[src/rtl/digit_serial_adder.sv]
// Digit-serial adder/subtractor: consumes DIGIT bits of each operand per clock,
// chaining the carry through a register, with valid/ready on both sides.
module digit_serial_adder #(
  parameter int WIDTH = 16,
  parameter int DIGIT = 4
) (
  input  logic             clk,
  input  logic             rst,
  input  logic             in_valid,
  output logic             in_ready,
  input  logic [WIDTH-1:0] in_a,
  input  logic [WIDTH-1:0] in_b,
  input  logic             in_cin,
  input  logic             in_sub,
  output logic             out_valid,
  input  logic             out_ready,
  output logic [WIDTH-1:0] out_sum,
  output logic             out_cout,
  output logic             out_ovf
);

  localparam int N     = WIDTH / DIGIT;
  localparam int CNT_W = $clog2(N + 1);

  generate
    if (WIDTH < 2 || DIGIT < 1 || DIGIT > WIDTH || (WIDTH % DIGIT) != 0) begin : g_param_check
      $error("digit_serial_adder: WIDTH must be >= 2 and DIGIT must divide WIDTH");
    end
  endgenerate

  typedef enum logic [1:0] {
    IDLE = 2'd0,
    BUSY = 2'd1,
    DONE = 2'd2
  } state_t;

  state_t state, state_nxt;

  logic [CNT_W-1:0] cnt;
  logic             carry;
  logic [WIDTH-1:0] a_sr, b_sr, res_sr;
  logic [WIDTH-1:0] sum_q;
  logic             cout_q, ovf_q;

  logic             accept, step, last;
  logic [DIGIT:0]   digit_sum;
  logic             msb_cin;
  logic [WIDTH-1:0] a_shift, b_shift, res_shift;

  // Signed overflow: the carry entering the MSB disagrees with the carry leaving it.
  function automatic logic signed_ovf(input logic carry_into_msb, input logic carry_out_msb);
    return carry_into_msb ^ carry_out_msb;
  endfunction

  assign digit_sum = {1'b0, a_sr[DIGIT-1:0]} + {1'b0, b_sr[DIGIT-1:0]}
                   + {{DIGIT{1'b0}}, carry};
  // Carry into the digit's top bit recovered from the top bit's half-sum.
  assign msb_cin   = a_sr[DIGIT-1] ^ b_sr[DIGIT-1] ^ digit_sum[DIGIT-1];

  generate
    if (N == 1) begin : g_single_digit
      assign a_shift   = '0;
      assign b_shift   = '0;
      assign res_shift = digit_sum[DIGIT-1:0];
    end else begin : g_multi_digit
      assign a_shift   = {{DIGIT{1'b0}}, a_sr[WIDTH-1:DIGIT]};
      assign b_shift   = {{DIGIT{1'b0}}, b_sr[WIDTH-1:DIGIT]};
      assign res_shift = {digit_sum[DIGIT-1:0], res_sr[WIDTH-1:DIGIT]};
    end
  endgenerate

  always_ff @(posedge clk or posedge rst) begin
    if (rst) state <= IDLE;
    else     state <= state_nxt;
  end

  always_comb begin
    state_nxt = state;
    accept    = 1'b0;
    step      = 1'b0;
    last      = 1'b0;
    in_ready  = 1'b0;
    out_valid = 1'b0;
    case (state)
      IDLE: begin
        in_ready = 1'b1;
        if (in_valid) begin
          accept    = 1'b1;
          state_nxt = BUSY;
        end
      end
      BUSY: begin
        step = 1'b1;
        if (cnt == CNT_W'(N - 1)) begin
          last      = 1'b1;
          state_nxt = DONE;
        end
      end
      DONE: begin
        out_valid = 1'b1;
        if (out_ready) state_nxt = IDLE;
      end
      default: state_nxt = IDLE;
    endcase
  end

  // Operand/result shift registers, carry chain and result holding registers.
  always_ff @(posedge clk or posedge rst) begin
    if (rst) begin
      cnt    <= '0;
      carry  <= 1'b0;
      a_sr   <= '0;
      b_sr   <= '0;
      res_sr <= '0;
      sum_q  <= '0;
      cout_q <= 1'b0;
      ovf_q  <= 1'b0;
    end else if (accept) begin
      a_sr  <= in_a;
      b_sr  <= in_sub ? ~in_b : in_b;
      carry <= in_sub ? 1'b1 : in_cin;
      cnt   <= '0;
    end else if (step) begin
      a_sr   <= a_shift;
      b_sr   <= b_shift;
      res_sr <= res_shift;
      carry  <= digit_sum[DIGIT];
      cnt    <= cnt + CNT_W'(1);
      if (last) begin
        sum_q  <= res_shift;
        cout_q <= digit_sum[DIGIT];
        ovf_q  <= signed_ovf(msb_cin, digit_sum[DIGIT]);
      end
    end
  end

  assign out_sum  = sum_q;
  assign out_cout = cout_q;
  assign out_ovf  = ovf_q;

endmodule

[config.mk]
export PLATFORM = asap7
export DESIGN_NAME = digit_serial_adder
export DESIGN_NICKNAME = d
export VERILOG_FILES = /design/src/rtl/digit_serial_adder.sv
export SDC_FILE = /design/constraint.sdc
export NUM_CORES = 1
export LEC_CHECK = 0
export CAP_MARGIN = 10
export CORE_ASPECT_RATIO = 0.7
export CORE_MARGIN = 0.75
export CORE_UTILIZATION = 57
export CORNER = TC
export CTS_CLUSTER_SIZE = 12
export DETAILED_ROUTE_END_ITERATION = 8
export DONT_BUFFER_PORTS = 1
export PLACE_DENSITY = 0.85
export SYNTH_ARGS = -nofsm -noshare
export SYNTH_HDL_FRONTEND = slang
export SYNTH_SLANG_ARGS = --single-unit
export TNS_END_PERCENT = 50
[constraint.sdc]
# times in ps, capacitances in fF
create_clock -name clk -period 310 [get_ports clk]
set_input_delay 62 -clock clk [delete_from_list [all_inputs] [get_ports clk]]
set_output_delay 62 -clock clk [all_outputs]
set_load 0.5 [all_outputs]
After elaboration in Yosys (flattened, before gate mapping):

Index checks and enable logic that the tools add are counted.

* add/subtract/negate cells: 3
* $mul: 0
* divide/modulo/power cells: 0
* magnitude comparators: 0
* equality and inequality tests: 6
* shift-type cells: 0
* muxes and demuxes: 21
* bitwise gates (word level): 5
* reductions and logical operators: 5

Operators with widths (count)
* $mux 16: 5
* $not 16->16: 1
* $mux 1: 10
* $mux 2: 3
* $mux 3: 2
* $ne 2x2->1 const B: 3
* $pmux 2 s3: 1
* $reduce_and 3->1: 2
* $add 4x4->5: 1
* $add 5x1->5: 1
* $add 3x1->3 const B: 1
* $eq 3x2->1 const B: 1
* $xor 1x1->1: 3
* $eq 2x1->1 const B: 1
* $eq 2x2->1 const B: 1
* $logic_not 2->1: 1
* $reduce_and 2->1: 1
* $reduce_bool 2->1: 1
* $not 1->1: 1

* register bits: 72
* bits in latches: 0
* RAM bits: 0
* memory bits (read-only): 0
* input bits: 38
* output and inout port bits: 20
* logic and storage cells: 49
* memories: 0

Logic depth before layout (Yosys ltp):

Gate-level depths: netlist of run 1.

* word-level depth: 4
* gate-level depth with buffers: 9
* depth with buffers taken out: 9

Least setup slack after synthesis of run 1:

OpenSTA, ideal clock, no wires.

* path type: reg-to-reg
* start: reg a_sr[0]
* end: reg sum_q[15] (netlist: out_sum[15])
* setup time: 19.0 ps
* arrival time: 283.6 ps
* required time: 291.0 ps
* path slack: 7.5 ps
* stages on the path, launching flop included: 10
* path buffers: 0
* period minus slack after synthesis: 302.5 ps
* cells stage by stage: DFFASRHQNx1 -> INVx1 -> FAx1 -> INVx1 -> FAx1 -> FAx1 -> XNOR2x2 -> XNOR2x2 -> AND2x2 -> AO21x1

* word-level cells in the longest chain between the ends: 2

Ends and longest elaborated chain
* from (decl): RTL line 41 `logic [WIDTH-1:0] a_sr, b_sr, res_sr;`
* from (signal assigned): RTL line 119 `a_sr <= in_a;`
* from (signal assigned): RTL line 124 `a_sr <= a_shift;`
* $add 4x4->5: RTL line 55 `assign digit_sum = {1'b0, a_sr[DIGIT-1:0]} + {1'b0, b_sr[DIGIT-1:0]}`
* $add 5x1->5: RTL line 56 `+ {{DIGIT{1'b0}}, carry};`
* to (signal assigned): RTL line 130 `sum_q <= res_shift;`
* to (decl): RTL line 42 `logic [WIDTH-1:0] sum_q;`

No other way between the ends.
A chain may end at the register's enable or synchronous reset.

Final worst setup path of run 1:

Same ends and word-level chain as after synthesis.

==> run metrics, run 1 <==
count of mapped cells out of synthesis=303; count of final max-slew check failures=0; Worst Reg2Reg Path Length in Cells=9; Layout Nets=414; final antenna diode count=0; Register-to-Register Setup Slack=-4 ps; count of final setup violators=1; maximum level of the CTS H-tree=3; CP Capture Type=register; detailed-router iteration count before antenna repair=4; DRT antenna net count=0; Leak Pwr=34.5 nW; endpoint of the most critical register-to-register path=out_sum[15]$_DFFE_PP0P_; commonest cells after routing, fill and taps aside=68 x DFFASRHQNx1_ASAP7_75t_R, 68 x TIEHIx1_ASAP7_75t_R, 37 x INVx1_ASAP7_75t_R, 20 x NAND2x1_ASAP7_75t_R; Worst-Margin Slew=134 ps; overall global routing resource usage=9.53%; combinational share of power=45.2%; worst setup timing slack at the placement stage=-3.47 ps; type of element launching the critical path=register; Yosys Warn Count=1; data required time of the worst path=356 ps; worst hold path class=input pin to register; cell-internal power=0.841 mW; PwrDens=24,100 nW/µm²; area inside the core boundary=84.1 µm²; total half-perimeter wirelength after legalization and detailed placement=611 µm; post-synthesis sequential area ratio=51.8%; area occupied by registers=25.8 µm²; net switching component of the power=0.490 mW; clock insertion delay at the later pin of the skew report=62 ps; wire length of the first global-routing pass=1420 µm; timing-limited maximum frequency=3.19 GHz; count of cells along the worst hold path=1; clock network power share=16.0%; hold path startpoint=in_a[15]; grt total ovfl=0; die area=118 µm²; end point of the worst hold path=a_sr[15]$_DFFE_PP0P_; RD Place Congestion=0.608; via density per instance=7.12; max_cap viols=0; critical path class=register to register; 1st-iter DRT viols=102; vias in the first global route=2,756; count of placed standard cells including taps=415; number of inserted filler cells in the final layout=402; initial cell density of the core=59.1%; final critical-path required period=314 ps; CTS tree=done; Switching Share=36.8%; setup clock skew after layout=3.60 ps; count of endpoints failing hold in the final timing report=0; largest fanout on the critical path=2; multi-input logic area=19.6 µm²; crit path launch=a_sr[0]$_DFFE_PP0P_; violations in the final reports=negative setup slack; number of flip-flops and latches in the synthesized netlist=68; fraction of power consumed by sequential logic=38.9%; fraction of layout instances using a drive strength above 1=29.1%; row count=28; core utilization of the finished layout=65.7%; area of the mapped netlist=49.7 µm²; Port Buffer Count=0; Layout Cells excl Fill=434; headroom to the max-slew limit=58.1%; Syn Area/Cell=0.164 µm²; arrival time of the worst setup path=359 ps; Ports=58; Die W=12.7 µm; synth unique cells=33; root buffer cell=BUFx4_ASAP7_75t_R; count of vias placed by the detailed router=3,089; Clock Sink Count=68; Avg WL per Cell=1.99 µm; maximum number of buffers from clock root to sink=2; unrepaired setup endpoints after global routing=yes; final worst-path setup slack=-3.96 ps; wire length after detailed routing=863 µm; clock-pin slew on the worst setup and hold paths=22 ps; maximum number of pins on one net before global-route repair=40; area growth from synthesis to layout=11.1%; share of the clock period used by the worst path=101%; VDD IR-drop max=11,500 µV; status=finished with violations; number of design rule violations left after detail routing=0; Vert. Die Dim=9.31 µm; TritonCTS Buffers=9; power consumption=1.33 mW; Reg2Reg Launch Point=a_sr[0]$_DFFE_PP0P_
[worst max-delay path, stage by stage (launching register included)]
cell and delay, ps:
DFFASRHQNx1_ASAP7_75t_R 64, INVx2_ASAP7_75t_R 16, FAx1_ASAP7_75t_R 21, INVx1_ASAP7_75t_R 17, FAx1_ASAP7_75t_R 30, FAx1_ASAP7_75t_R 40, XNOR2x2_ASAP7_75t_R 43, XNOR2x2_ASAP7_75t_R 30
AND2x2_ASAP7_75t_R 20, AO21x1_ASAP7_75t_R 16
[worst max-delay path by stage]
stage,slack (ps),cells after the start,end
5_1_grt,-10,9,out_sum[15]$_DFFE_PP0P_
6_report,-4,9,out_sum[15]$_DFFE_PP0P_
4_1_cts,-4,9,out_sum[15]$_DFFE_PP0P_
2_1_floorplan,7,9,out_sum[15]$_DFFE_PP0P_
3_5_place_dp,-3,9,out_sum[15]$_DFFE_PP0P_
3_3_place_gp,6,9,out_sum[15]$_DFFE_PP0P_
[power by group through the flow]
stage | Combinational, mW | Clock (mW) | Sequential (mW)
CTS | 0.597 | 0.213 | 0.517
detailed placement | 0.590 | 0 | 0.524
floorplan | 0.569 | 0 | 0.510
finish | 0.601 | 0.212 | 0.517
global placement | 0.579 | 0 | 0.521
global route | 0.634 | 0.222 | 0.524
[synth_stat cells]
master | number | share of area, %
AND2x2_ASAP7_75t_R | 4 | 0.70
AND2x4_ASAP7_75t_R | 2 | 0.59
AND3x1_ASAP7_75t_R | 15 | 2.6
AND3x4_ASAP7_75t_R | 1 | 0.41
AND4x1_ASAP7_75t_R | 1 | 0.21
AO21x1_ASAP7_75t_R | 8 | 1.4
AO21x2_ASAP7_75t_R | 15 | 3.1
AO221x1_ASAP7_75t_R | 3 | 0.88
AO32x1_ASAP7_75t_R | 10 | 2.3
AOI21x1_ASAP7_75t_R | 11 | 2.6
BUFx12f_ASAP7_75t_R | 2 | 1.1
BUFx2_ASAP7_75t_R | 7 | 1.0
BUFx3_ASAP7_75t_R | 5 | 0.88
BUFx4f_ASAP7_75t_R | 2 | 0.47
BUFx6f_ASAP7_75t_R | 5 | 1.5
DFFASRHQNx1_ASAP7_75t_R | 68 | 52
FAx1_ASAP7_75t_R | 3 | 1.2
INVx1_ASAP7_75t_R | 41 | 3.6
INVx2_ASAP7_75t_R | 1 | 0.12
MAJx2_ASAP7_75t_R | 2 | 0.53
NAND2x1_ASAP7_75t_R | 20 | 3.5
NAND2x2_ASAP7_75t_R | 1 | 0.29
NOR2x1_ASAP7_75t_R | 3 | 0.53
NOR2x2_ASAP7_75t_R | 1 | 0.29
OA21x2_ASAP7_75t_R | 19 | 3.9
OA22x2_ASAP7_75t_R | 10 | 2.9
OAI21x1_ASAP7_75t_R | 15 | 3.5
OAI22x1_ASAP7_75t_R | 2 | 0.59
OR2x2_ASAP7_75t_R | 1 | 0.18
OR3x1_ASAP7_75t_R | 4 | 0.70
OR5x2_ASAP7_75t_R | 1 | 0.26
TIEHIx1_ASAP7_75t_R | 1 | 0.088
XNOR2x2_ASAP7_75t_R | 19 | 6.1
[flip-flops by register name, indices dropped and copies added, names as in the netlist]
name      count
out_cout      1
res_sr       12
carry         1
a_sr         16
out_sum      16
state         2
b_sr         16
cnt           3
out_ovf       1
[metal layers]
layer	part of all wire, %	global-route usage [%]	wire length [µm]	vias to the layer above
M1	-	-	-	1072
M2	38	24.5	324	1719
M3	44	15.8	381	263
M4	15	4.79	127	35
M5	3.4	2.38	29	0
M6	0	0	0	0
M7	0	0	0	-
[metrics by stage]
stage	hold WS [ps]	cell area (µm²)	TNS, ps
floorplan	54.3	52.6	0
global placement	55.5	52.9	0
detailed placement	56.4	52.9	-3.47
CTS	0.954	55.1	-4.34
global route	0.101	55.2	-10.7
finish	3.92	55.2	-3.96
[kinds of logic after synthesis]
| group | Yosys count | synth area share [%] |
|---|---|---|
| compound gates | 93 | 21.2 |
| xor+xnor | 19 | 6.13 |
| fa+ha+maj | 5 | 1.76 |
| buf+inv | 63 | 8.62 |
| flops | 68 | 51.8 |
| other cells | 1 | 0.0880 |
| simple gates | 54 | 10.3 |
[what timing repair did]
| item | in CTS | in global routing |
|---|---|---|
| setup buffers | 1 | 1 |
| pin swaps | 2 | 2 |
| hold endpoints to repair | 0 | 1 |
| resized for setup | 3 | 0 |
| setup endpoints to repair | 1 | 2 |
| hold buffers | 0 | 1 |
[final cells by class]
class | instances | share of cell area, %
clock buffer | 15 | 3.59
tie | 68 | 5.39
inverter | 42 | 3.46
tap | 56 | 2.96
multi-input combinational | 171 | 35.5
sequential | 68 | 46.7
timing repair buffer | 13 | 2.24
clock inverter | 1 | 0.158
No activity file was read; power rests on OpenSTA's default activity.
==> inputs of run 2 (changes only) <==
- CORE_ASPECT_RATIO: 0.7 -> unset
==> run 2 against run 1 <==
The flow still finishes with violations (negative setup slack). Register-to-register slack improved by 3 ps. First-iteration DRC count down 67%. Hold slack gained 1.1 ps. Setup slack improved by 2.9 ps. Final area grew 1.4%. Sequential cell count is the same. Utilization hardly changed. Cell count increased by 5.8%. Die area decreased by 0.37%. Wire length is 2.0% lower. Clock skew increased by 2.9 ps. Via count barely moved.
==> run metrics, run 2 (same netlist as run 1, synthesis figures left out) <==
vias in the first global route=2,858 (+3.7%); endpoint of the most critical register-to-register path=out_sum[15]$_DFFE_PP0P_; status=finished with violations; data required time of the worst path=357 ps (about the same); worst hold slack after final layout=4.98 ps (+1.06 ps); Critical Path, Cell by Cell=INVx2 > FAx1 > INVx1 > FAx1 > FAx1 > XNOR2x2 > XNOR2x2 > AND2x2 > AO21x1; detailed-router iteration count before antenna repair=4 (unchanged); PwrDens=22,900 nW/µm² (-4.9%); clock insertion delay at the later pin of the skew report=64 ps (+2 ps); count of endpoints failing hold in the final timing report=0 (unchanged); Register-to-Register Setup Slack=-1 ps (+3 ps); wire length of the first global-routing pass=1380 µm (-3.0%); Leak Pwr=34.5 nW (about the same); CP Capture Type=register; Reg2Reg Launch Point=a_sr[0]$_DFFE_PP0P_; max_cap viols=0 (unchanged); clock-pin slew on the worst setup and hold paths=39 ps (+17 ps); count of final setup violators=1 (unchanged); overall global routing resource usage=9.10% (-0.44 points); Worst Reg2Reg Path Length in Cells=9 (unchanged); Setup Total Neg Slack=-1.08 ps (+2.88 ps); root buffer cell=BUFx2_ASAP7_75t_R; Die W=10.8 µm (-14%); commonest cells after routing, fill and taps aside=68 x DFFASRHQNx1_ASAP7_75t_R, 68 x TIEHIx1_ASAP7_75t_R, 39 x INVx1_ASAP7_75t_R, 21 x BUFx2_ASAP7_75t_R, 20 x NAND2x1_ASAP7_75t_R; share of the clock period used by the worst path=100% (-0.93 points); TritonCTS Buffers=9 (unchanged); largest fanout on the critical path=2 (unchanged); area occupied by registers=25.8 µm² (unchanged); Worst-Margin Slew=124 ps (-10.2 ps); VDD IR-drop max=7070 µV (-39%); area after detailed placement=53.3 µm² (+0.88%); type of element launching the critical path=register; final worst-path setup slack=-1.08 ps (+2.88 ps); CP Capture Point=out_sum[15]$_DFFE_PP0P_; Critical-path top delay cell=DFFASRHQNx1_ASAP7_75t_R; unrepaired setup endpoints after global routing=yes; worst setup timing slack at the placement stage=-1.35 ps (+2.12 ps); core utilization of the finished layout=65.6% (about the same); crit path launch=a_sr[0]$_DFFE_PP0P_; GRT M4 Usage=4.25% (-0.54 points); Clock Sink Count=68 (unchanged); Switching Share=38.2% (+1.3 points); count of final max-slew check failures=0 (unchanged); Vert. Die Dim=10.8 µm (+16%); DRT antenna net count=0 (unchanged); maximum number of buffers from clock root to sink=2 (unchanged); CTS tree=done; arrival time of the worst setup path=358 ps (-2 ps); Ports=58 (unchanged); Buffers & Inverters on Critical Path=2 (unchanged); count of placed standard cells including taps=429 (+3.4%); final critical-path required period=311 ps (-2.88 ps); Port Buffer Count=0 (unchanged); setup clock skew after layout=6.53 ps (+2.93 ps); maximum level of the CTS H-tree=3 (unchanged); multi-input logic area=19.6 µm² (unchanged); headroom to the max-slew limit=61.3% (+3.2 points); cell-internal power=0.793 mW (-5.6%); routing usage on M2=19.2% (-5.3 points); critical path class=register to register; final antenna diode count=0 (unchanged); most prevalent standard cell on the critical path=FAx1_ASAP7_75t_R; RD Place Congestion=0.521 (-14%); fraction of power consumed by sequential logic=40.0% (+1.1 points); area growth from synthesis to layout=12.6%; gate family responsible for the most delay along the worst path=adder cells; power consumption=1.28 mW (-3.6%); violations in the final reports=negative setup slack; M3 layer usage reported by global route=18.4% (+2.6 points); via density per instance=6.73 (-5.5%); row count=34 (+21%); Layout Cells excl Fill=459 (+5.8%); Largest stage delay, worst path=65 ps (about the same); design area=56.0 µm² (+1.4%); total half-perimeter wirelength after legalization and detailed placement=617 µm (+0.98%); fraction of layout instances using a drive strength above 1=30.9% (+1.8 points); grt total ovfl=0 (unchanged); count of vias placed by the detailed router=3,087 (-0.065%); number of inserted filler cells in the final layout=397 (-1.2%); number of design rule violations left after detail routing=0 (unchanged); combinational share of power=46.7% (+1.5 points); die area=117 µm² (-0.37%); layer with the highest usage=M2; Avg WL per Cell=1.84 µm (-7.3%); 1st-iter DRT viols=34 (-67%); Layout Nets=427 (+3.1%); area inside the core boundary=85.3 µm² (+1.4%); wire length after detailed routing=846 µm (-2.0%); worst hold path class=input pin to register; net switching component of the power=0.490 mW (about the same); instance count on the critical path=9 (unchanged); initial cell density of the core=58.3% (-0.81 points); maximum number of pins on one net before global-route repair=42 (+5.0%); timing-limited maximum frequency=3.21 GHz (+0.93%); clock network power share=13.3% (-2.7 points)
==> run 2: cell count changes in the layout (fill, tap and decap cells not counted), sizes merged <==
cell | before | now
BUF | 28 | 38
INV | 43 | 46
==> run 2: metal layers <==
metal,vias up,routed length [µm]
M6,0,0
M3,236,436
M4,37,108
M5,0,28
M1,1098,-
M7,-,0
M2,1716,273
==> run 2: layout make-up <==
cell class | count | share of cell area (%)
Clock buffer | 12 | 2.21
Tie cell | 68 | 5.31
Tap cell | 68 | 3.54
Inverter | 42 | 3.36
Multi-Input combinational cell | 171 | 35.0
Clock inverter | 4 | 0.625
Sequential cell | 68 | 46.1
Timing Repair Buffer | 26 | 3.86
==> run 2: worst min-delay path by stage <==
stage / startpoint / end / slack [ps] / cells after the start
after CTS: in_b[13] / b_sr[13]$_DFFE_PP0P_ / 2 / 2
after global placement: b_sr[6]$_DFFE_PP0P_ / b_sr[6]$_DFFE_PP0P_ / 56 / 1
after global routing: in_sub / b_sr[12]$_DFFE_PP0P_ / 0.1 / 2
final: in_sub / b_sr[13]$_DFFE_PP0P_ / 5 / 2
after detailed placement: b_sr[8]$_DFFE_PP0P_ / b_sr[8]$_DFFE_PP0P_ / 57 / 1
after floorplan: b_sr[10]$_DFFE_PP0P_ / b_sr[10]$_DFFE_PP0P_ / 54 / 1
==> run 2: what timing repair did <==
action,in CTS,in global routing
pin swaps,2,2
hold endpoints to repair,11,3
hold buffers,9,3
gates resized for setup,1,0
endpoints found under the setup margin,1,2
setup buffers,2,0
==> run 2: power by group through the flow <==
stage | combinational [mW] | clock, mW | sequential, mW
6_report | 0.599 | 0.171 | 0.513
5_1_grt | 0.629 | 0.181 | 0.520
4_1_cts | 0.600 | 0.171 | 0.513
3_5_place_dp | 0.589 | 0 | 0.523
3_3_place_gp | 0.579 | 0 | 0.520
2_1_floorplan | 0.569 | 0 | 0.510
==> run 2: worst register-to-register path, stage delays in order (launching register included) <==
cell	delay, ps
DFFASRHQNx1_ASAP7_75t_R	65
INVx2_ASAP7_75t_R	16
FAx1_ASAP7_75t_R	20
INVx1_ASAP7_75t_R	18
FAx1_ASAP7_75t_R	28
FAx1_ASAP7_75t_R	40
XNOR2x2_ASAP7_75t_R	43
XNOR2x2_ASAP7_75t_R	29
AND2x2_ASAP7_75t_R	20
AO21x1_ASAP7_75t_R	15
